Note: the PDK is modified. The flow below ran on IHP SG13G2 with a modified .lib file, in which the cells' delays, pin capacitances and power were randomly rescaled. The results are therefore not those of the original IHP SG13G2. The other PDK files (.lef, .gds, wire RC) are unchanged.

$ cat src/rtl/motoro3_regbank_pkg.sv
// Shared constants for the motor-3 runtime register bank: bus address map,
// CTRL/STATUS bit positions, field widths, reset values and the commit
// state type. Optional feature macro used by the bank: M3REG_RAMP_EN.
package motoro3_pkg;

    localparam int unsigned M3_ADDR_W        = 3;
    localparam int unsigned M3_DATA_W        = 32;

    localparam int unsigned M3_RELOAD_W      = 25;
    localparam int unsigned M3_PWM_W         = 12;
    localparam int unsigned M3_PCT_W         = 8;

    localparam int unsigned M3_RELOAD_RST    = 1666667;
    localparam int unsigned M3_PCT_RST       = 16;
    localparam int unsigned M3_PWM_LEN_RST   = 512;
    localparam int unsigned M3_PWM_MIN_RST   = 32;
    localparam int unsigned M3_PWM_MIN_FLOOR = 32;
    localparam int unsigned M3_RAMP_STEP     = 1024;

    localparam logic [M3_ADDR_W-1:0] M3A_RELOAD = 3'd0;
    localparam logic [M3_ADDR_W-1:0] M3A_PCT    = 3'd1;
    localparam logic [M3_ADDR_W-1:0] M3A_LEN    = 3'd2;
    localparam logic [M3_ADDR_W-1:0] M3A_MIN    = 3'd3;
    localparam logic [M3_ADDR_W-1:0] M3A_CTRL   = 3'd4;
    localparam logic [M3_ADDR_W-1:0] M3A_STATUS = 3'd5;
    localparam logic [M3_ADDR_W-1:0] M3A_NOW    = 3'd6;

    localparam int unsigned CTRL_COMMIT_BIT = 0;
    localparam int unsigned CTRL_ERRCLR_BIT = 1;
    localparam int unsigned ST_PEND_BIT     = 0;
    localparam int unsigned ST_RAMP_BIT     = 1;
    localparam int unsigned ST_ERR_BIT      = 2;

    typedef enum logic {
        IDLE = 1'b0,
        PEND = 1'b1
    } commit_state_e;

endpackage

$ cat src/rtl/motoro3_regbank_if.sv
// Register-bank bus: single-cycle write/read strobes, registered read data.
interface motoro3_regbank_if;
    import motoro3_pkg::*;

    logic                 bus_wr;
    logic                 bus_rd;
    logic [M3_ADDR_W-1:0] bus_addr;
    logic [M3_DATA_W-1:0] bus_wdata;
    logic [M3_DATA_W-1:0] bus_rdata;
    logic                 bus_rvalid;

    modport master (
        output bus_wr, bus_rd, bus_addr, bus_wdata,
        input  bus_rdata, bus_rvalid
    );

    modport slave (
        input  bus_wr, bus_rd, bus_addr, bus_wdata,
        output bus_rdata, bus_rvalid
    );

endinterface

$ cat src/rtl/motoro3_regbank_ramp.sv
// Slew limiter: on each step_tick the held value moves toward tgt by at most
// STEP, never overshooting. load snaps the value straight to tgt.
module motoro3_ramp
    import motoro3_pkg::*;
#(
    parameter int unsigned W       = M3_RELOAD_W,
    parameter int unsigned STEP    = M3_RAMP_STEP,
    parameter int unsigned RST_VAL = M3_RELOAD_RST
) (
    input  logic         clk,
    input  logic         rst,
    input  logic         step_tick,
    input  logic         load,
    input  logic [W-1:0] tgt,
    output logic [W-1:0] now
);

    logic [W-1:0] now_q;
    logic [W-1:0] now_d;
    logic [W-1:0] diff;
    logic [W-1:0] delta;

    // Next value: snap on load, otherwise bounded step toward the target
    always_comb begin
        now_d = now_q;
        diff  = (now_q > tgt) ? (now_q - tgt) : (tgt - now_q);
        delta = (diff > W'(STEP)) ? W'(STEP) : diff;
        if (load) begin
            now_d = tgt;
        end else if (step_tick && (now_q != tgt)) begin
            now_d = (now_q > tgt) ? (now_q - delta) : (now_q + delta);
        end
    end

    // Value register
    always_ff @(posedge clk or posedge rst) begin
        if (rst) now_q <= W'(RST_VAL);
        else     now_q <= now_d;
    end

    assign now = now_q;

endmodule

$ cat src/rtl/motoro3_regbank.sv
// Motor-3 runtime register bank. Bus-writable shadows for reload, power and
// PWM constants are validated and committed atomically at a PWM period
// boundary. With M3REG_RAMP_EN defined the active reload slews toward its
// target once per commutation step; otherwise it follows the target on apply.
module motoro3_regbank
    import motoro3_pkg::*;
#(
    parameter int unsigned RELOAD_W      = M3_RELOAD_W,
    parameter int unsigned PWM_W         = M3_PWM_W,
    parameter int unsigned PCT_W         = M3_PCT_W,
    parameter int unsigned RELOAD_RST    = M3_RELOAD_RST,
    parameter int unsigned PCT_RST       = M3_PCT_RST,
    parameter int unsigned PWM_LEN_RST   = M3_PWM_LEN_RST,
    parameter int unsigned PWM_MIN_RST   = M3_PWM_MIN_RST,
    parameter int unsigned PWM_MIN_FLOOR = M3_PWM_MIN_FLOOR,
    parameter int unsigned RAMP_STEP     = M3_RAMP_STEP
) (
    input  logic                clk,
    input  logic                rst,
    motoro3_regbank_if.slave    bus,
    input  logic                pwm_sync,
    input  logic                step_tick,
    output logic [RELOAD_W-1:0] m3reg_step_cnt_reload1,
    output logic [PCT_W-1:0]    m3reg_power_percent,
    output logic [PWM_W-1:0]    pwmLenWant,
    output logic [PWM_W-1:0]    pwmMinMask,
    output logic                m3reg_busy,
    output logic                m3reg_err
);

    logic [RELOAD_W-1:0]  sh_reload_q, sh_reload_d;
    logic [PCT_W-1:0]     sh_pct_q,    sh_pct_d;
    logic [PWM_W-1:0]     sh_len_q,    sh_len_d;
    logic [PWM_W-1:0]     sh_min_q,    sh_min_d;
    logic [PCT_W-1:0]     pct_q,       pct_d;
    logic [PWM_W-1:0]     len_q,       len_d;
    logic [PWM_W-1:0]     min_q,       min_d;
    logic [RELOAD_W-1:0]  reload_tgt_q, reload_tgt_d;
    commit_state_e        state_q,     state_d;
    logic                 err_q,       err_d;
    logic [M3_DATA_W-1:0] rdata_q,     rdata_d;
    logic                 rvalid_q,    rvalid_d;

    logic                 commit_wr;
    logic                 errclr_wr;
    logic                 apply;
    logic                 shadow_ok;
    logic                 accept;
    logic                 reject;
    logic                 pending;
    logic                 ramp_busy;
    logic [RELOAD_W-1:0]  reload_now;
    logic [M3_DATA_W-1:0] rd_mux;

    // CTRL decode and commit FSM; a commit write masks a coincident pwm_sync
    always_comb begin
        commit_wr = bus.bus_wr && (bus.bus_addr == M3A_CTRL) && bus.bus_wdata[CTRL_COMMIT_BIT];
        errclr_wr = bus.bus_wr && (bus.bus_addr == M3A_CTRL) && bus.bus_wdata[CTRL_ERRCLR_BIT];
        state_d   = state_q;
        apply     = 1'b0;
        unique case (state_q)
            IDLE: begin
                if (commit_wr) state_d = PEND;
            end
            PEND: begin
                if (commit_wr) begin
                    state_d = PEND;
                end else if (pwm_sync) begin
                    apply   = 1'b1;
                    state_d = IDLE;
                end
            end
            default: state_d = IDLE;
        endcase
    end

    // Shadow validation at apply time
    always_comb begin
        shadow_ok = (sh_min_q >= PWM_W'(PWM_MIN_FLOOR)) && (sh_min_q < sh_len_q) && (sh_len_q != '0);
        accept    = apply && shadow_ok;
        reject    = apply && !shadow_ok;
        pending   = (state_q == PEND);
    end

    // Shadow writes (truncated to field width), active loads, sticky error
    always_comb begin
        sh_reload_d  = sh_reload_q;
        sh_pct_d     = sh_pct_q;
        sh_len_d     = sh_len_q;
        sh_min_d     = sh_min_q;
        pct_d        = pct_q;
        len_d        = len_q;
        min_d        = min_q;
        reload_tgt_d = reload_tgt_q;
        err_d        = err_q;
        if (bus.bus_wr) begin
            unique case (bus.bus_addr)
                M3A_RELOAD: sh_reload_d = RELOAD_W'(bus.bus_wdata);
                M3A_PCT:    sh_pct_d    = PCT_W'(bus.bus_wdata);
                M3A_LEN:    sh_len_d    = PWM_W'(bus.bus_wdata);
                M3A_MIN:    sh_min_d    = PWM_W'(bus.bus_wdata);
                default:    ;
            endcase
        end
        if (accept) begin
            pct_d        = (sh_pct_q == '0) ? PCT_W'(1) : sh_pct_q;
            len_d        = sh_len_q;
            min_d        = sh_min_q;
            reload_tgt_d = (sh_reload_q == '0) ? RELOAD_W'(1) : sh_reload_q;
        end
        if (errclr_wr) err_d = 1'b0;
        if (reject)    err_d = 1'b1;
    end

    // Read mux over current register state; a same-cycle write is not visible
    always_comb begin
        rd_mux = '0;
        unique case (bus.bus_addr)
            M3A_RELOAD: rd_mux = M3_DATA_W'(sh_reload_q);
            M3A_PCT:    rd_mux = M3_DATA_W'(sh_pct_q);
            M3A_LEN:    rd_mux = M3_DATA_W'(sh_len_q);
            M3A_MIN:    rd_mux = M3_DATA_W'(sh_min_q);
            M3A_STATUS: begin
                rd_mux[ST_PEND_BIT] = pending;
                rd_mux[ST_RAMP_BIT] = ramp_busy;
                rd_mux[ST_ERR_BIT]  = err_q;
            end
            M3A_NOW:    rd_mux = M3_DATA_W'(reload_now);
            default:    rd_mux = '0;
        endcase
        rdata_d  = bus.bus_rd ? rd_mux : '0;
        rvalid_d = bus.bus_rd;
    end

    // Register state
    always_ff @(posedge clk or posedge rst) begin
        if (rst) begin
            sh_reload_q  <= RELOAD_W'(RELOAD_RST);
            sh_pct_q     <= PCT_W'(PCT_RST);
            sh_len_q     <= PWM_W'(PWM_LEN_RST);
            sh_min_q     <= PWM_W'(PWM_MIN_RST);
            pct_q        <= PCT_W'(PCT_RST);
            len_q        <= PWM_W'(PWM_LEN_RST);
            min_q        <= PWM_W'(PWM_MIN_RST);
            reload_tgt_q <= RELOAD_W'(RELOAD_RST);
            state_q      <= IDLE;
            err_q        <= 1'b0;
            rdata_q      <= '0;
            rvalid_q     <= 1'b0;
        end else begin
            sh_reload_q  <= sh_reload_d;
            sh_pct_q     <= sh_pct_d;
            sh_len_q     <= sh_len_d;
            sh_min_q     <= sh_min_d;
            pct_q        <= pct_d;
            len_q        <= len_d;
            min_q        <= min_d;
            reload_tgt_q <= reload_tgt_d;
            state_q      <= state_d;
            err_q        <= err_d;
            rdata_q      <= rdata_d;
            rvalid_q     <= rvalid_d;
        end
    end

`ifdef M3REG_RAMP_EN
    // Slew is driven purely by the registered target, so a step_tick coinciding
    // with an accepted apply still steps toward the previous target.
    motoro3_ramp #(
        .W       (RELOAD_W),
        .STEP    (RAMP_STEP),
        .RST_VAL (RELOAD_RST)
    ) u_ramp (
        .clk       (clk),
        .rst       (rst),
        .step_tick (step_tick),
        .load      (1'b0),
        .tgt       (reload_tgt_q),
        .now       (reload_now)
    );

    assign ramp_busy = (reload_now != reload_tgt_q);
`else
    // Without slewing the active reload is the committed target itself.
    localparam int unsigned ramp_step_unused = RAMP_STEP;
    logic step_tick_unused;

    assign step_tick_unused = step_tick;
    assign reload_now       = reload_tgt_q;
    assign ramp_busy        = 1'b0;
`endif

    assign m3reg_step_cnt_reload1 = reload_now;
    assign m3reg_power_percent    = pct_q;
    assign pwmLenWant             = len_q;
    assign pwmMinMask             = min_q;
    assign m3reg_busy             = ramp_busy | pending;
    assign m3reg_err              = err_q;
    assign bus.bus_rdata          = rdata_q;
    assign bus.bus_rvalid         = rvalid_q;

endmodule

$ cat src/flat_wrapper.sv
// flat-port wrapper written by rule: the top's interface ports become plain ports
module motoro3_regbank_flat import motoro3_pkg::*;
#(
    parameter int unsigned RELOAD_W      = M3_RELOAD_W,
    parameter int unsigned PWM_W         = M3_PWM_W,
    parameter int unsigned PCT_W         = M3_PCT_W,
    parameter int unsigned RELOAD_RST    = M3_RELOAD_RST,
    parameter int unsigned PCT_RST       = M3_PCT_RST,
    parameter int unsigned PWM_LEN_RST   = M3_PWM_LEN_RST,
    parameter int unsigned PWM_MIN_RST   = M3_PWM_MIN_RST,
    parameter int unsigned PWM_MIN_FLOOR = M3_PWM_MIN_FLOOR,
    parameter int unsigned RAMP_STEP     = M3_RAMP_STEP
)
  (clk, rst, pwm_sync, step_tick, m3reg_step_cnt_reload1, m3reg_power_percent, pwmLenWant, pwmMinMask, m3reg_busy, m3reg_err, bus_bus_wr, bus_bus_rd, bus_bus_addr, bus_bus_wdata, bus_bus_rdata, bus_bus_rvalid);
  motoro3_regbank_if bus_i ();
  input  logic clk;
  input  logic rst;
  input  logic pwm_sync;
  input  logic step_tick;
  output logic [RELOAD_W-1:0] m3reg_step_cnt_reload1;
  output logic [PCT_W-1:0] m3reg_power_percent;
  output logic [PWM_W-1:0] pwmLenWant;
  output logic [PWM_W-1:0] pwmMinMask;
  output logic m3reg_busy;
  output logic m3reg_err;
  input wire logic [$bits(bus_i.bus_wr)-1:0] bus_bus_wr;
  input wire logic [$bits(bus_i.bus_rd)-1:0] bus_bus_rd;
  input wire logic [$bits(bus_i.bus_addr)-1:0] bus_bus_addr;
  input wire logic [$bits(bus_i.bus_wdata)-1:0] bus_bus_wdata;
  output wire logic [$bits(bus_i.bus_rdata)-1:0] bus_bus_rdata;
  output wire logic [$bits(bus_i.bus_rvalid)-1:0] bus_bus_rvalid;
  assign bus_i.bus_wr = bus_bus_wr;
  assign bus_i.bus_rd = bus_bus_rd;
  assign bus_i.bus_addr = bus_bus_addr;
  assign bus_i.bus_wdata = bus_bus_wdata;
  assign bus_bus_rdata = bus_i.bus_rdata;
  assign bus_bus_rvalid = bus_i.bus_rvalid;
  motoro3_regbank #(.RELOAD_W(RELOAD_W), .PWM_W(PWM_W), .PCT_W(PCT_W), .RELOAD_RST(RELOAD_RST), .PCT_RST(PCT_RST), .PWM_LEN_RST(PWM_LEN_RST), .PWM_MIN_RST(PWM_MIN_RST), .PWM_MIN_FLOOR(PWM_MIN_FLOOR), .RAMP_STEP(RAMP_STEP)) u_core (.clk(clk), .rst(rst), .bus(bus_i), .pwm_sync(pwm_sync), .step_tick(step_tick), .m3reg_step_cnt_reload1(m3reg_step_cnt_reload1), .m3reg_power_percent(m3reg_power_percent), .pwmLenWant(pwmLenWant), .pwmMinMask(pwmMinMask), .m3reg_busy(m3reg_busy), .m3reg_err(m3reg_err));
endmodule
$ cat config.mk
export PLATFORM = ihp-sg13g2
export DESIGN_NAME = motoro3_regbank_flat
export DESIGN_NICKNAME = d
export VERILOG_FILES = /design/src/rtl/motoro3_regbank_pkg.sv /design/src/rtl/motoro3_regbank_if.sv /design/src/rtl/motoro3_regbank_ramp.sv /design/src/rtl/motoro3_regbank.sv /design/src/flat_wrapper.sv
export SDC_FILE = /design/constraint.sdc
export NUM_CORES = 1
export LEC_CHECK = 0
export ABC_CLOCK_PERIOD_IN_PS = 4390
export BUFFER_PORTS_ARGS = -buffer_cell sg13g2_buf_1
export CELL_PAD_IN_SITES_DETAIL_PLACEMENT = 1
export CELL_PAD_IN_SITES_GLOBAL_PLACEMENT = 1
export CORE_ASPECT_RATIO = 0.9
export CORE_MARGIN = 20
export CORE_UTILIZATION = 46
export CTS_BUF_LIST = sg13g2_buf_8
export CTS_CLUSTER_DIAMETER = 120
export DETAILED_ROUTE_END_ITERATION = 16
export LIB_FILES = /design/modified/sg13g2_stdcell_typ_1p20V_25C.lib
export PLACE_DENSITY = 0.91
export SYNTH_ARGS = -nofsm -noshare
export SYNTH_HDL_FRONTEND = slang
export SYNTH_SLANG_ARGS = --single-unit
$ cat constraint.sdc
create_clock -name clk -period 4.39 [get_ports clk]
set_input_delay 0.439 -clock clk [delete_from_list [all_inputs] [get_ports clk]]
set_output_delay 0.439 -clock clk [all_outputs]
set_load 0.01 [all_outputs]
$ cat ihp-sg13g2_excerpts/config.mk
# Excerpt of ihp-sg13g2/config.mk
# The design's config.mk overrides what is set with ?=.
export DONT_USE_CELLS += \
sg13g2_lgcp_1 \
sg13g2_sighold \
sg13g2_slgcp_1 \
sg13g2_dfrbp_2
export IO_PLACER_V ?= Metal2
export IO_PLACER_H ?= Metal3
export CORE_MARGIN ?= 17.5
export PLACE_DENSITY ?= 0.65
export MIN_ROUTING_LAYER    ?= Metal2
export MAX_ROUTING_LAYER    ?= Metal5
$ cat ihp-sg13g2_excerpts/tech.lef
# Excerpt of ihp-sg13g2/lef/sg13g2_tech.lef
LAYER Metal2
  TYPE ROUTING ;
  DIRECTION VERTICAL ;
  PITCH 0.48 ;
  WIDTH 0.20 ;
END Metal2
LAYER Metal3
  TYPE ROUTING ;
  DIRECTION HORIZONTAL ;
  PITCH 0.42 ;
  WIDTH 0.20 ;
END Metal3
LAYER Metal4
  TYPE ROUTING ;
  DIRECTION VERTICAL ;
  PITCH 0.48 ;
  WIDTH 0.20 ;
END Metal4
LAYER Metal5
  TYPE ROUTING ;
  DIRECTION HORIZONTAL ;
  PITCH 0.42 ;
  WIDTH 0.20 ;
END Metal5
# Excerpt of ihp-sg13g2/lef/sg13g2_stdcell.lef
SITE CoreSite
  CLASS CORE ;
  SIZE 0.48 BY 3.78 ;
END CoreSite
$ cat ihp-sg13g2_excerpts/setRC.tcl
# Excerpt of ihp-sg13g2/setRC.tcl
# Resistance in kohm and capacitance in pF, per um of wire. Final timing uses extracted values instead.
set_layer_rc -layer Metal2 -resistance 2.53519E-03 -capacitance 1.69121E-04
set_layer_rc -layer Metal3 -resistance 1.54329E-03 -capacitance 1.82832E-04
set_layer_rc -layer Metal4 -resistance 6.31424E-04 -capacitance 1.66454E-04
set_layer_rc -layer Metal5 -resistance 6.84051E-04 -capacitance 8.57431E-05
set_wire_rc -signal -resistance 2.07259E-03 -capacitance 1.73072E-04
set_wire_rc -clock -resistance 2.48603E-03 -capacitance 1.44812E-04
$ cat ihp-sg13g2_excerpts/modified/cells.lib
/* modified .lib: these are not the original PDK's values */
/* Excerpt of the modified library that the flow read. It holds, for a selection of cell families,
   the type with the most total area after synthesis. Some cells of the worst setup path after
   layout are included. Some of that path's arcs have their delay table, with only the index points
   near the path's slews and loads. Of an arc's conditions, only those that set its delay on the
   path are kept. The other tables are samples, cut to their first index points. Other cells,
   attributes and tables are omitted. */
/* /design/modified/sg13g2_stdcell_typ_1p20V_25C.lib (modified) */
library (sg13g2_stdcell_typ_1p20V_25C) {
  delay_model : table_lookup;
  capacitive_load_unit (1,pf);
  leakage_power_unit : "1pW";
  time_unit : "1ns";
  voltage_unit : "1V";
  input_threshold_pct_fall : 50;
  input_threshold_pct_rise : 50;
  nom_voltage : 1.2;
  output_threshold_pct_fall : 50;
  output_threshold_pct_rise : 50;
  slew_lower_threshold_pct_fall : 20;
  slew_lower_threshold_pct_rise : 20;
  slew_upper_threshold_pct_fall : 80;
  slew_upper_threshold_pct_rise : 80;
  power_lut_template (POWER_7x7ds1) {
    variable_1 : input_transition_time;
    variable_2 : total_output_net_capacitance;
  }
  lu_table_template (TIMING_DELAY_7x7ds1) {
    variable_1 : input_net_transition;
    variable_2 : total_output_net_capacitance;
  }
  power_lut_template (passive_POWER_7x1ds1) {
    variable_1 : input_transition_time;
  }
  cell (sg13g2_a21oi_2) {
    area : 14.5152;
    pin (Y) {
      direction : "output";
      function : "!((A1*A2)+B1)";
      timing () {
        related_pin : "A2";
        timing_sense : negative_unate;
        timing_type : combinational;
        cell_rise (TIMING_DELAY_7x7ds1) {
          index_1 ("0.0966, 0.174, 0.3294");
          index_2 ("0.001, 0.0468");
          values ( \
            "0.084047, 0.234176", \
            "0.101153, 0.263959", \
            "0.123096, 0.31657" \
          );
        }
      }
    }
    pin (A1) {
      direction : "input";
      capacitance : 0.00656874;
    }
    pin (A2) {
      direction : "input";
      capacitance : 0.00687072;
    }
    pin (B1) {
      direction : "input";
      capacitance : 0.00637332;
    }
  }
  cell (sg13g2_a221oi_1) {
    area : 14.5152;
    pin (Y) {
      direction : "output";
      function : "!((A1*A2)+(B1*B2)+C1)";
      timing () {
        related_pin : "B2";
        timing_sense : negative_unate;
        timing_type : combinational;
        when : "(A1 * !A2 * B1 * !C1)";
        cell_rise (TIMING_DELAY_7x7ds1) {
          index_1 ("0.0966, 0.174, 0.3294");
          index_2 ("0.001, 0.0234");
          values ( \
            "0.145806, 0.361221", \
            "0.168513, 0.389845", \
            "0.203363, 0.445108" \
          );
        }
      }
    }
    pin (A1) {
      direction : "input";
      capacitance : 0.0033522;
    }
    pin (A2) {
      direction : "input";
      capacitance : 0.00339279;
    }
    pin (B1) {
      direction : "input";
      capacitance : 0.00330472;
    }
    pin (B2) {
      direction : "input";
      capacitance : 0.00341327;
    }
    pin (C1) {
      direction : "input";
      capacitance : 0.00322717;
    }
  }
  cell (sg13g2_a22oi_1) {
    area : 10.8486;
    cell_leakage_power : 98.5941;
    pin (Y) {
      direction : "output";
      function : "!((A1*A2)+(B1*B2))";
    }
    pin (A1) {
      direction : "input";
      capacitance : 0.00350708;
    }
    pin (A2) {
      direction : "input";
      capacitance : 0.00349813;
    }
    pin (B1) {
      direction : "input";
      capacitance : 0.00343279;
    }
    pin (B2) {
      direction : "input";
      capacitance : 0.00340739;
    }
  }
  cell (sg13g2_and2_1) {
    area : 9.072;
    cell_leakage_power : 149.995;
    pin (X) {
      direction : "output";
      function : "(A*B)";
      timing () {
        related_pin : "A";
        timing_sense : positive_unate;
        timing_type : combinational;
        cell_rise (TIMING_DELAY_7x7ds1) {
          index_1 ("0.0186, 0.0966");
          index_2 ("0.001, 0.0234");
          values ( \
            "0.0583418, 0.118872", \
            "0.0866687, 0.148056" \
          );
        }
      }
    }
    pin (A) {
      direction : "input";
      capacitance : 0.00300022;
    }
    pin (B) {
      direction : "input";
      capacitance : 0.00299262;
    }
  }
  cell (sg13g2_buf_1) {
    area : 7.2576;
    cell_leakage_power : 93.7694;
    pin (X) {
      direction : "output";
      function : "A";
      timing () {
        related_pin : "A";
        timing_sense : positive_unate;
        timing_type : combinational;
        cell_rise (TIMING_DELAY_7x7ds1) {
          index_1 ("0.0966, 0.174, 0.3294");
          index_2 ("0.0234, 0.039, 0.0648");
          values ( \
            "0.158182, 0.204448, 0.280571", \
            "0.181026, 0.227204, 0.303456", \
            "0.214866, 0.260957, 0.336865" \
          );
        }
      }
    }
    pin (A) {
      direction : "input";
      capacitance : 0.00228602;
    }
  }
  cell (sg13g2_dfrbpq_1) {
    area : 48.9888;
    cell_leakage_power : 372.677;
    pin (Q) {
      direction : "output";
      function : "IQ";
      timing () {
        related_pin : "CLK";
        timing_sense : non_unate;
        timing_type : rising_edge;
        cell_rise (TIMING_DELAY_7x7ds1) {
          index_1 ("0.0186, 0.0966, 0.174");
          index_2 ("0.001, 0.0234, 0.039");
          values ( \
            "0.153186, 0.217125, 0.259575", \
            "0.190005, 0.254508, 0.297071", \
            "0.215161, 0.279545, 0.322098" \
          );
        }
      }
    }
    pin (CLK) {
      direction : "input";
      capacitance : 0.00299125;
      internal_power () {
        rise_power (passive_POWER_7x1ds1) {
          index_1 ("0.0186, 0.0966");
          values ( \
            "0.00806416, 0.00778216" \
          );
        }
      }
    }
    pin (D) {
      direction : "input";
      capacitance : 0.00153319;
    }
    pin (RESET_B) {
      direction : "input";
      capacitance : 0.00549359;
    }
    ff (IQ,IQN) {
      clear : "RESET_B'";
      clocked_on : "CLK";
      next_state : "D";
    }
  }
  cell (sg13g2_inv_1) {
    area : 5.4432;
    cell_leakage_power : 53.5527;
    pin (Y) {
      direction : "output";
      function : "!(A)";
      timing () {
        related_pin : "A";
        timing_sense : negative_unate;
        timing_type : combinational;
        cell_rise (TIMING_DELAY_7x7ds1) {
          index_1 ("0.0186, 0.0966");
          index_2 ("0.001, 0.0234, 0.039");
          values ( \
            "0.0230325, 0.0950845, 0.143513", \
            "0.0446134, 0.142664, 0.193023" \
          );
        }
      }
    }
    pin (A) {
      direction : "input";
      capacitance : 0.00309685;
    }
  }
  cell (sg13g2_mux2_1) {
    area : 18.144;
    cell_leakage_power : 243.876;
    pin (X) {
      direction : "output";
      function : "(!S*A0)+(S*A1)";
      timing () {
        related_pin : "S";
        timing_sense : negative_unate;
        timing_type : combinational;
        when : "(A0 * !A1)";
        cell_fall (TIMING_DELAY_7x7ds1) {
          index_1 ("0.174, 0.3294");
          index_2 ("0.001, 0.0234, 0.039");
          values ( \
            "0.168141, 0.225463, 0.257129", \
            "0.19469, 0.252094, 0.283673" \
          );
        }
      }
      internal_power () {
        related_pin : "S";
        rise_power (POWER_7x7ds1) {
          index_1 ("0.0186, 0.0966");
          index_2 ("0.001, 0.0234");
          values ( \
            "0.0058999, 0.00614729", \
            "0.00584053, 0.00607537" \
          );
        }
      }
    }
    pin (A0) {
      direction : "input";
      capacitance : 0.00278055;
    }
    pin (A1) {
      direction : "input";
      capacitance : 0.00288461;
    }
    pin (S) {
      direction : "input";
      capacitance : 0.00505031;
    }
  }
  cell (sg13g2_nand2_1) {
    area : 7.2576;
    cell_leakage_power : 56.8719;
    pin (Y) {
      direction : "output";
      function : "!(A*B)";
    }
    pin (A) {
      direction : "input";
      capacitance : 0.00398258;
    }
    pin (B) {
      direction : "input";
      capacitance : 0.00410981;
    }
  }
  cell (sg13g2_nand2b_1) {
    area : 9.072;
    pin (Y) {
      direction : "output";
      function : "!(!A_N*B)";
      timing () {
        related_pin : "A_N";
        timing_sense : positive_unate;
        timing_type : combinational;
        cell_rise (TIMING_DELAY_7x7ds1) {
          index_1 ("0.0186, 0.0966, 0.174, 0.3294");
          index_2 ("0.001, 0.0234, 0.039");
          values ( \
            "0.0484436, 0.109334, 0.149808", \
            "0.0794602, 0.140881, 0.181529", \
            "0.0990218, 0.161004, 0.201589", \
            "0.126585, 0.190651, 0.231153" \
          );
        }
      }
    }
    pin (A_N) {
      direction : "input";
      capacitance : 0.00309421;
    }
    pin (B) {
      direction : "input";
      capacitance : 0.00417501;
    }
  }
  cell (sg13g2_nor2_1) {
    area : 7.2576;
    cell_leakage_power : 60.5342;
    pin (Y) {
      direction : "output";
      function : "!(A+B)";
      timing () {
        related_pin : "A";
        timing_sense : negative_unate;
        timing_type : combinational;
        cell_rise (TIMING_DELAY_7x7ds1) {
          index_1 ("0.0186, 0.0966, 0.174");
          index_2 ("0.001, 0.0234, 0.039");
          values ( \
            "0.0356557, 0.146979, 0.223292", \
            "0.055769, 0.173434, 0.250003", \
            "0.0666978, 0.196517, 0.274062" \
          );
        }
      }
    }
    pin (A) {
      direction : "input";
      capacitance : 0.00316231;
    }
    pin (B) {
      direction : "input";
      capacitance : 0.00303582;
    }
  }
  cell (sg13g2_o21ai_1) {
    area : 9.072;
    cell_leakage_power : 84.8488;
    pin (Y) {
      direction : "output";
      function : "!((A1+A2)*B1)";
      timing () {
        related_pin : "A1";
        timing_sense : negative_unate;
        timing_type : combinational;
        cell_fall (TIMING_DELAY_7x7ds1) {
          index_1 ("0.0966, 0.174, 0.3294");
          index_2 ("0.001, 0.0234, 0.039");
          values ( \
            "0.0856583, 0.206569, 0.28283", \
            "0.105167, 0.241369, 0.320642", \
            "0.13042, 0.297822, 0.386043" \
          );
        }
      }
      internal_power () {
        related_pin : "B1";
        rise_power (POWER_7x7ds1) {
          index_1 ("0.0186, 0.0966");
          index_2 ("0.001, 0.0234");
          values ( \
            "0.00170888, 0.00222709", \
            "0.00155412, 0.00198893" \
          );
        }
      }
    }
    pin (A1) {
      direction : "input";
      capacitance : 0.00461902;
    }
    pin (A2) {
      direction : "input";
      capacitance : 0.00457662;
    }
    pin (B1) {
      direction : "input";
      capacitance : 0.00439719;
    }
  }
  cell (sg13g2_or2_1) {
    area : 9.072;
    cell_leakage_power : 109.15;
    pin (X) {
      direction : "output";
      function : "(A+B)";
      timing () {
        related_pin : "A";
        timing_sense : positive_unate;
        timing_type : combinational;
        cell_rise (TIMING_DELAY_7x7ds1) {
          index_1 ("0.0186, 0.0966, 0.174");
          index_2 ("0.001, 0.0234");
          values ( \
            "0.0766587, 0.166384", \
            "0.127201, 0.217638", \
            "0.159796, 0.251415" \
          );
        }
      }
    }
    pin (A) {
      direction : "input";
      capacitance : 0.00249344;
    }
    pin (B) {
      direction : "input";
      capacitance : 0.00232009;
    }
  }
  cell (sg13g2_tielo) {
    area : 7.2576;
    cell_leakage_power : 32.3949;
    pin (L_LO) {
      direction : "output";
      function : "0";
    }
  }
}
Results with the modified .lib:
---- Word-level counts from Yosys, hierarchy flattened ----
Index checks and enable logic that the tools add are counted.
word-level totals
  output and inout bits ................... 92
  bits in registers ....................... 149
  logic and storage cells ................. 52
  bits of input ports ..................... 41
operators by class
  mux-type cells .......................... 14
  bitwise logic cells ..................... 1
  $lt $le $gt $ge ......................... 2
  reduce and logical (&&, ||, !) cells .... 17
  equality and inequality tests ........... 6
operators with widths
  kind                   number
  $pmux W22 S5           1
  $mux W25               2
  $logic_not A25 Y1      1
  $pmux W3 S6            1
  $ge A12 B6 Y1 const B  1
  $lt A12 B12 Y1         1
  $reduce_bool A12 Y1    1
  $eq A3 B3 Y1 const B   3
  $logic_not A8 Y1       1
  $mux W1                8
  $mux W8                1
  $reduce_and A2 Y1      4
  $logic_and A1 B1 Y1    7
  $eq A3 B2 Y1 const B   2
  $eq A3 B1 Y1 const B   1
  $logic_not A3 Y1       1
  $pmux W1 S2            1
  $reduce_bool A2 Y1     1
  $logic_not A1 Y1       1
  $not A1 Y1             1

---- Longest topological paths before layout ----
  depth after elaboration ................. 7
  gate-level depth with buffers ........... 9
  gate-level depth less buffers ........... 6

---- Least setup slack after synthesis ----
OpenSTA, ideal clock, no wires.
  path kind ............................... input-to-reg
  from .................................... in bus_bus_addr[0]
  to ...................................... reg u_core.sh_min_q[9]
  stages on the path ...................... 9
  buffers on the path ..................... 5
  arrival time ............................ 1413 ps
  required time ........................... 4272 ps
  library setup time ...................... 118 ps
  setup slack ............................. 2859 ps
  path through ............................ buf_4 > nor2b_1 > buf_2 > and2_1 > buf_2 > and2_1 > buf_2 > buf_4 > mux2_1
on the way
  word-level cells in the longest chain between the ends .. 2
RTL lines
  element                      line                    RTL
  start: declaration           flat_wrapper.sv:28      input wire logic [$bits(bus_i.bus_addr)-1:0] bus_bus_addr;
  $eq A3 B2 Y1                 motoro3_regbank.sv:97   unique case (bus.bus_addr)
  $reduce_and A2 Y1 (no line)  -
  end signal: assignment       motoro3_regbank.sv:141  sh_min_q <= PWM_W'(PWM_MIN_RST);
  end signal: assignment       motoro3_regbank.sv:154  sh_min_q <= sh_min_d;
  end: declaration             motoro3_regbank.sv:34   logic [PWM_W-1:0] sh_min_q, sh_min_d;
Every way passes these cells.
A chain may end at the register's enable or synchronous reset.

---- Worst setup path in the final report ----
  from .................................... reg u_core.sh_len_q[2]
  to ...................................... reg u_core.reload_tgt_q[15] (netlist: u_core.m3reg_step_cnt_reload1[15])
on the way
  word-level cells in the longest chain between the ends .. 4
  elaborated cells on any way between the ends .. 5
  those cells by class .................... order compare (1); reduce/logical (4)
RTL lines
  element                   line                    RTL
  start: declaration        motoro3_regbank.sv:33   logic [PWM_W-1:0] sh_len_q, sh_len_d;
  start signal: assignment  motoro3_regbank.sv:140  sh_len_q <= PWM_W'(PWM_LEN_RST);
  start signal: assignment  motoro3_regbank.sv:153  sh_len_q <= sh_len_d;
  $lt A12 B12 Y1            motoro3_regbank.sv:79   shadow_ok = (sh_min_q >= PWM_W'(PWM_MIN_FLOOR)) && (sh_min_q < sh_len_q) && (sh_len_q != '0);
  $logic_and A1 B1 Y1       motoro3_regbank.sv:79
  $logic_and A1 B1 Y1 (*)   motoro3_regbank.sv:79
  $logic_and A1 B1 Y1 (*)   motoro3_regbank.sv:80   accept = apply && shadow_ok;
  end signal: assignment    motoro3_regbank.sv:145  reload_tgt_q <= RELOAD_W'(RELOAD_RST);
  end signal: assignment    motoro3_regbank.sv:158  reload_tgt_q <= reload_tgt_d;
  end: declaration          motoro3_regbank.sv:38   logic [RELOAD_W-1:0] reload_tgt_q, reload_tgt_d;
Mark *: on every way between the ends. The rest lies on a longest branch, timed or not.

---- Cells and area after synthesis, for the excerpt's cell types ----
instances and area
  cell              number  total area (µm²)
  dfrbpq_1          142     6956.4
  mux2_1            101     1832.5
  o21ai_1           37      335.7
  a22oi_1           26      282.1
  nand2_1           36      261.3
  nor2_1            29      210.5
  inv_1             37      201.4
  buf_1             21      152.4
  a221oi_1          8       116.1
  nand2b_1          12      108.9
  and2_1            9       81.6
  or2_1             2       18.1
  a21oi_2           1       14.5
  tielo             1       7.3
  other types (15)  60      662.3
  all cells         522     11241.0

---- Cell delays on the worst setup path of the routed design ----
Extracted parasitics: loads include the wires, and delays are computed at the effective capacitance, not at the whole load.
launch
  path kind ............................... reg-to-reg
  launch clock arrival .................... 0.3286 ns
arc by arc
  cell      timing arc  transitions   wire delay to the input (ns)  slew at the input (ns)  fanout  load capacitance (pF)  cell delay (ns)
  dfrbpq_1  CLK to Q    rise to rise  0.0000                        0.0273                  5       0.0294                 0.2374
  nand2b_1  A_N to Y    rise to rise  0.0003                        0.1223                  2       0.0133                 0.1197
  a221oi_1  B1 to Y     rise to fall  0.0001                        0.0703                  1       0.0079                 0.1048
  a221oi_1  B2 to Y     fall to rise  0.0001                        0.1132                  1       0.0126                 0.2630
  o21ai_1   A1 to Y     rise to fall  0.0002                        0.2348                  2       0.0209                 0.2468
  a21oi_2   A2 to Y     fall to rise  0.0004                        0.1899                  6       0.0395                 0.2424
  buf_1     A to X      rise to rise  0.0003                        0.2092                  5       0.0370                 0.2284
  buf_1     A to X      rise to rise  0.0006                        0.1661                  6       0.0439                 0.2387
  buf_1     A to X      rise to rise  0.0008                        0.1953                  6       0.0434                 0.2445
  mux2_1    S to X      rise to fall  0.0008                        0.1934                  1       0.0062                 0.1847
at the end point
  arrival time ............................ 2.4428 ns
  required time ........................... 4.5953 ns
  setup slack ............................. 2.1525 ns

Results with the modified .lib:
==> results.yml <==
job:
  maxCapViolations: 0
placed_design:
  io_buffer_count: 117
  place_area_mm2: 0.01217
  place_inst: 663
  place_congestion: 0.5394
  post-dp-hpwl_um: 19670
power:
  cellLeakagePower_nw: 406.2
  p_total_mw: 3.394
  power.density_mw_per_mm2: 253.3
  ir_worst_vdd_v: 0.002069
cells_and_area:
  instances_no_fill: 726
  diodes: 0
  syn2layout_area_growth_pct: 19.19
  final_common_cell: "buf_1"
  layout-drive-gt1-share_pct: 7.163
  num-nets-final: 755
  fill_cells: 1443
  design_area_mm2: 0.01340
  final_cell_mix: "172 x buf_1, 142 x dfrbpq_1, 101 x mux2_1, 51 x inv_1, 49 x buf_8"
clocking:
  cts_setup_buffers: 0
  cts_htree_levels: 5
  clock-root-buffer: "buf_8"
  ctsHoldBuffers: 0
  path_clk_slew_ps: 30
  clk_latency_ps: 330
  clock-sinks: 142
  post_cts_resized: 0
  cts_buffers: 49
  cts.path.max_buffers: 3
  cts_tree: "done"
status:
  outcome: "finished with violations"
  violations: "max-fanout violations"
worst_hold_path:
  hp-start: "bus_bus_rd"
  hold_class: "input port to flop"
global_route:
  grt_pass1_wl_um: 39380
  grt_overflow: 0
  grt_usage_pct: 9.051
  grt_pass1_vias: 5062
  antenna_found_initial: 0
  grt_max_degree: 17
worst_setup_path:
  cp-start-kind: "flop"
  r2r_start: "u_core.sh_len_q[2]"
  cp-startpoint: "u_core.sh_len_q[2]"
  crit_path_max_incr_delay_ps: 260
  critPathSlowestCell: "a221oi_1"
  crit_path_frequent_cell: "buf_1"
  path_cells: "nand2b_1, a221oi_1, a221oi_1, o21ai_1, a21oi_2, buf_1, buf_1, buf_1, mux2_1"
  cp-end-kind: "flop"
  path_class: "flop to flop"
  required_ps: 4600
  crit_path_max_fanout: 6
  worstPathArrival_ps: 2440
sta:
  min_period_over_period_pct: 50.97
  relSlewSlack_pct: 81.95
  finClkSkew_ps: 10.12
  fanout_violations: 1
  rsz0062_at_grt: "false"
  finalSetupTns_ps: 0
  fin_crit_ps: 2238
  hold_viol: 0
  drv_slew: 0
  fmax_mhz: 446.9
  tightest_slew_ps: 452.7
  final-setup-viol-count: 0
floorplan:
  ios: 133
  tap_cells: 0
  die_x_um: 204.8
  die_area_mm2: 0.03856
  die_h_um: 188.3
  core-area_mm2: 0.02358
  rows: 38
  start_util_pct: 47.68
detailed_routing:
  drtIter0Drc: 226
  ant_nets: 0
  routed_wl_um: 26090
  metal4_length_um: 806
  wl_per_cell_um: 35.94
  dr.pass1.iters: 4
  wl_metal3_um: 11380
  highest_layer: "Metal4"
  vias: 4740
  drt_drc_violations_left: 0
  wl_metal2_um: 13910
  viasPerCell: 6.529
synthesis:
  netlist_instances: 522
  synth_top_area_share_pct: 61.88
  syn_avg_cell_area_um2: 21.54
  ys_seq_area_share_pct: 61.88
  ys_ff_latch: 142
  synth_top_cell_by_area: "dfrbpq_1"
  synth_area_leaders: "dfrbpq_1 62%, mux2_1 16%, o21ai_1 3.0%"
  syn-cell-area_mm2: 0.01124
  ys_types: 29
  yosys_warnings: 1
routing by layer:
layer	global-route usage [%]	vias to the layer above
Metal4	0.3064	0
Metal1	-	2313
Metal2	22.89	2293
Metal5	0	-
Metal3	14.01	134
logic make-up (layout without fill, tap and decap cells):
logic type | Yosys count | count (layout) | synth area share [%]
and+or+nand+nor | 125 | 125 | 9.410
DFF | 142 | 142 | 61.88
buffers and inverters | 74 | 272 | 5.052
other | 1 | 7 | 0.06456
AOI/OAI and AO/OA | 79 | 79 | 7.287
muxes | 101 | 101 | 16.30
path summary, 6_finish.rpt:
path | endpoint | slack [ps] | depth (start not counted)
setup / recovery | u_core.m3reg_step_cnt_reload1[15] | 2150 | 9
hold / removal | u_core.bus.bus_rvalid | 290 | 1
setup reg to reg | u_core.m3reg_step_cnt_reload1[15] | 2150 | 9
hold reg to reg | u_core.pwmMinMask[10] | 290 | 1
max in group asynchronous | u_core.m3reg_step_cnt_reload1[9] | 2610 | 7
min in group asynchronous | u_core.pwmLenWant[1] | 510 | 2
state kept, by name (all words and copies together), names as in the netlist:
signal and flops:
u_core.m3reg_err 1, u_core.pending 1, u_core.pwmMinMask 12, u_core.m3reg_power_percent 8, u_core.bus.bus_rdata 25, u_core.m3reg_step_cnt_reload1 25, u_core.pwmLenWant 12, u_core.bus.bus_rvalid 1
u_core.sh_len_q 12, u_core.sh_pct_q 8, u_core.sh_reload_q 25, u_core.sh_min_q 12
critical path, delay by kind of cell (launching register included):
| kind | cells | cell delay [ps] |
|---|---|---|
| compound gates | 4 | 850 |
| buf+inv | 3 | 710 |
| flops | 1 | 240 |
| mux | 1 | 180 |
| simple gates | 1 | 120 |
Yosys cell counts:
| cell type | instances |
|---|---|
| a21o_1 | 2 |
| a21oi_1 | 5 |
| a21oi_2 | 1 |
| a221oi_1 | 8 |
| a22oi_1 | 26 |
| and2_1 | 9 |
| and3_1 | 1 |
| buf_1 | 21 |
| buf_2 | 10 |
| buf_4 | 2 |
| buf_8 | 4 |
| dfrbpq_1 | 142 |
| inv_1 | 37 |
| mux2_1 | 101 |
| nand2_1 | 36 |
| nand2b_1 | 12 |
| nand3_1 | 7 |
| nand3b_1 | 1 |
| nand4_1 | 4 |
| nor2_1 | 29 |
| nor2b_1 | 11 |
| nor2b_2 | 1 |
| nor3_1 | 4 |
| nor3_2 | 1 |
| nor4_1 | 6 |
| o21ai_1 | 37 |
| or2_1 | 2 |
| or4_1 | 1 |
| tielo | 1 |
power breakdown:
| part | internal (mW) | switching, mW |
|---|---|---|
| combinational | 0.199 | 0.299 |
| sequential | 1.60 | 0.186 |
| clock | 0.670 | 0.437 |
cell type report:
type / instances / area (um^2) / share of cell area [%]
clock buffers: 49 / 1156 / 8.626
tie cells: 7 / 50.80 / 0.3791
flip-flops and latches: 142 / 6956 / 51.92
repair buffers: 172 / 1248 / 9.316
inverters: 37 / 201.4 / 1.503
multi-input cells: 305 / 3710 / 27.69
clock inverters: 14 / 76.20 / 0.5687
metrics by stage:
| stage | util, % | setup WS, ps | hold slack (ps) |
|---|---|---|---|
| floorplan | - | 836.5 | 281.6 |
| global placement | 51.60 | 2197 | 289.6 |
| detailed placement | 51.60 | 2128 | 290.8 |
| CTS | 56.83 | 2197 | 258.8 |
| global route | 56.83 | 2044 | 265.9 |
| finish | 56.83 | 2152 | 288.7 |
Note: power is estimated with default switching activity, not from simulation.
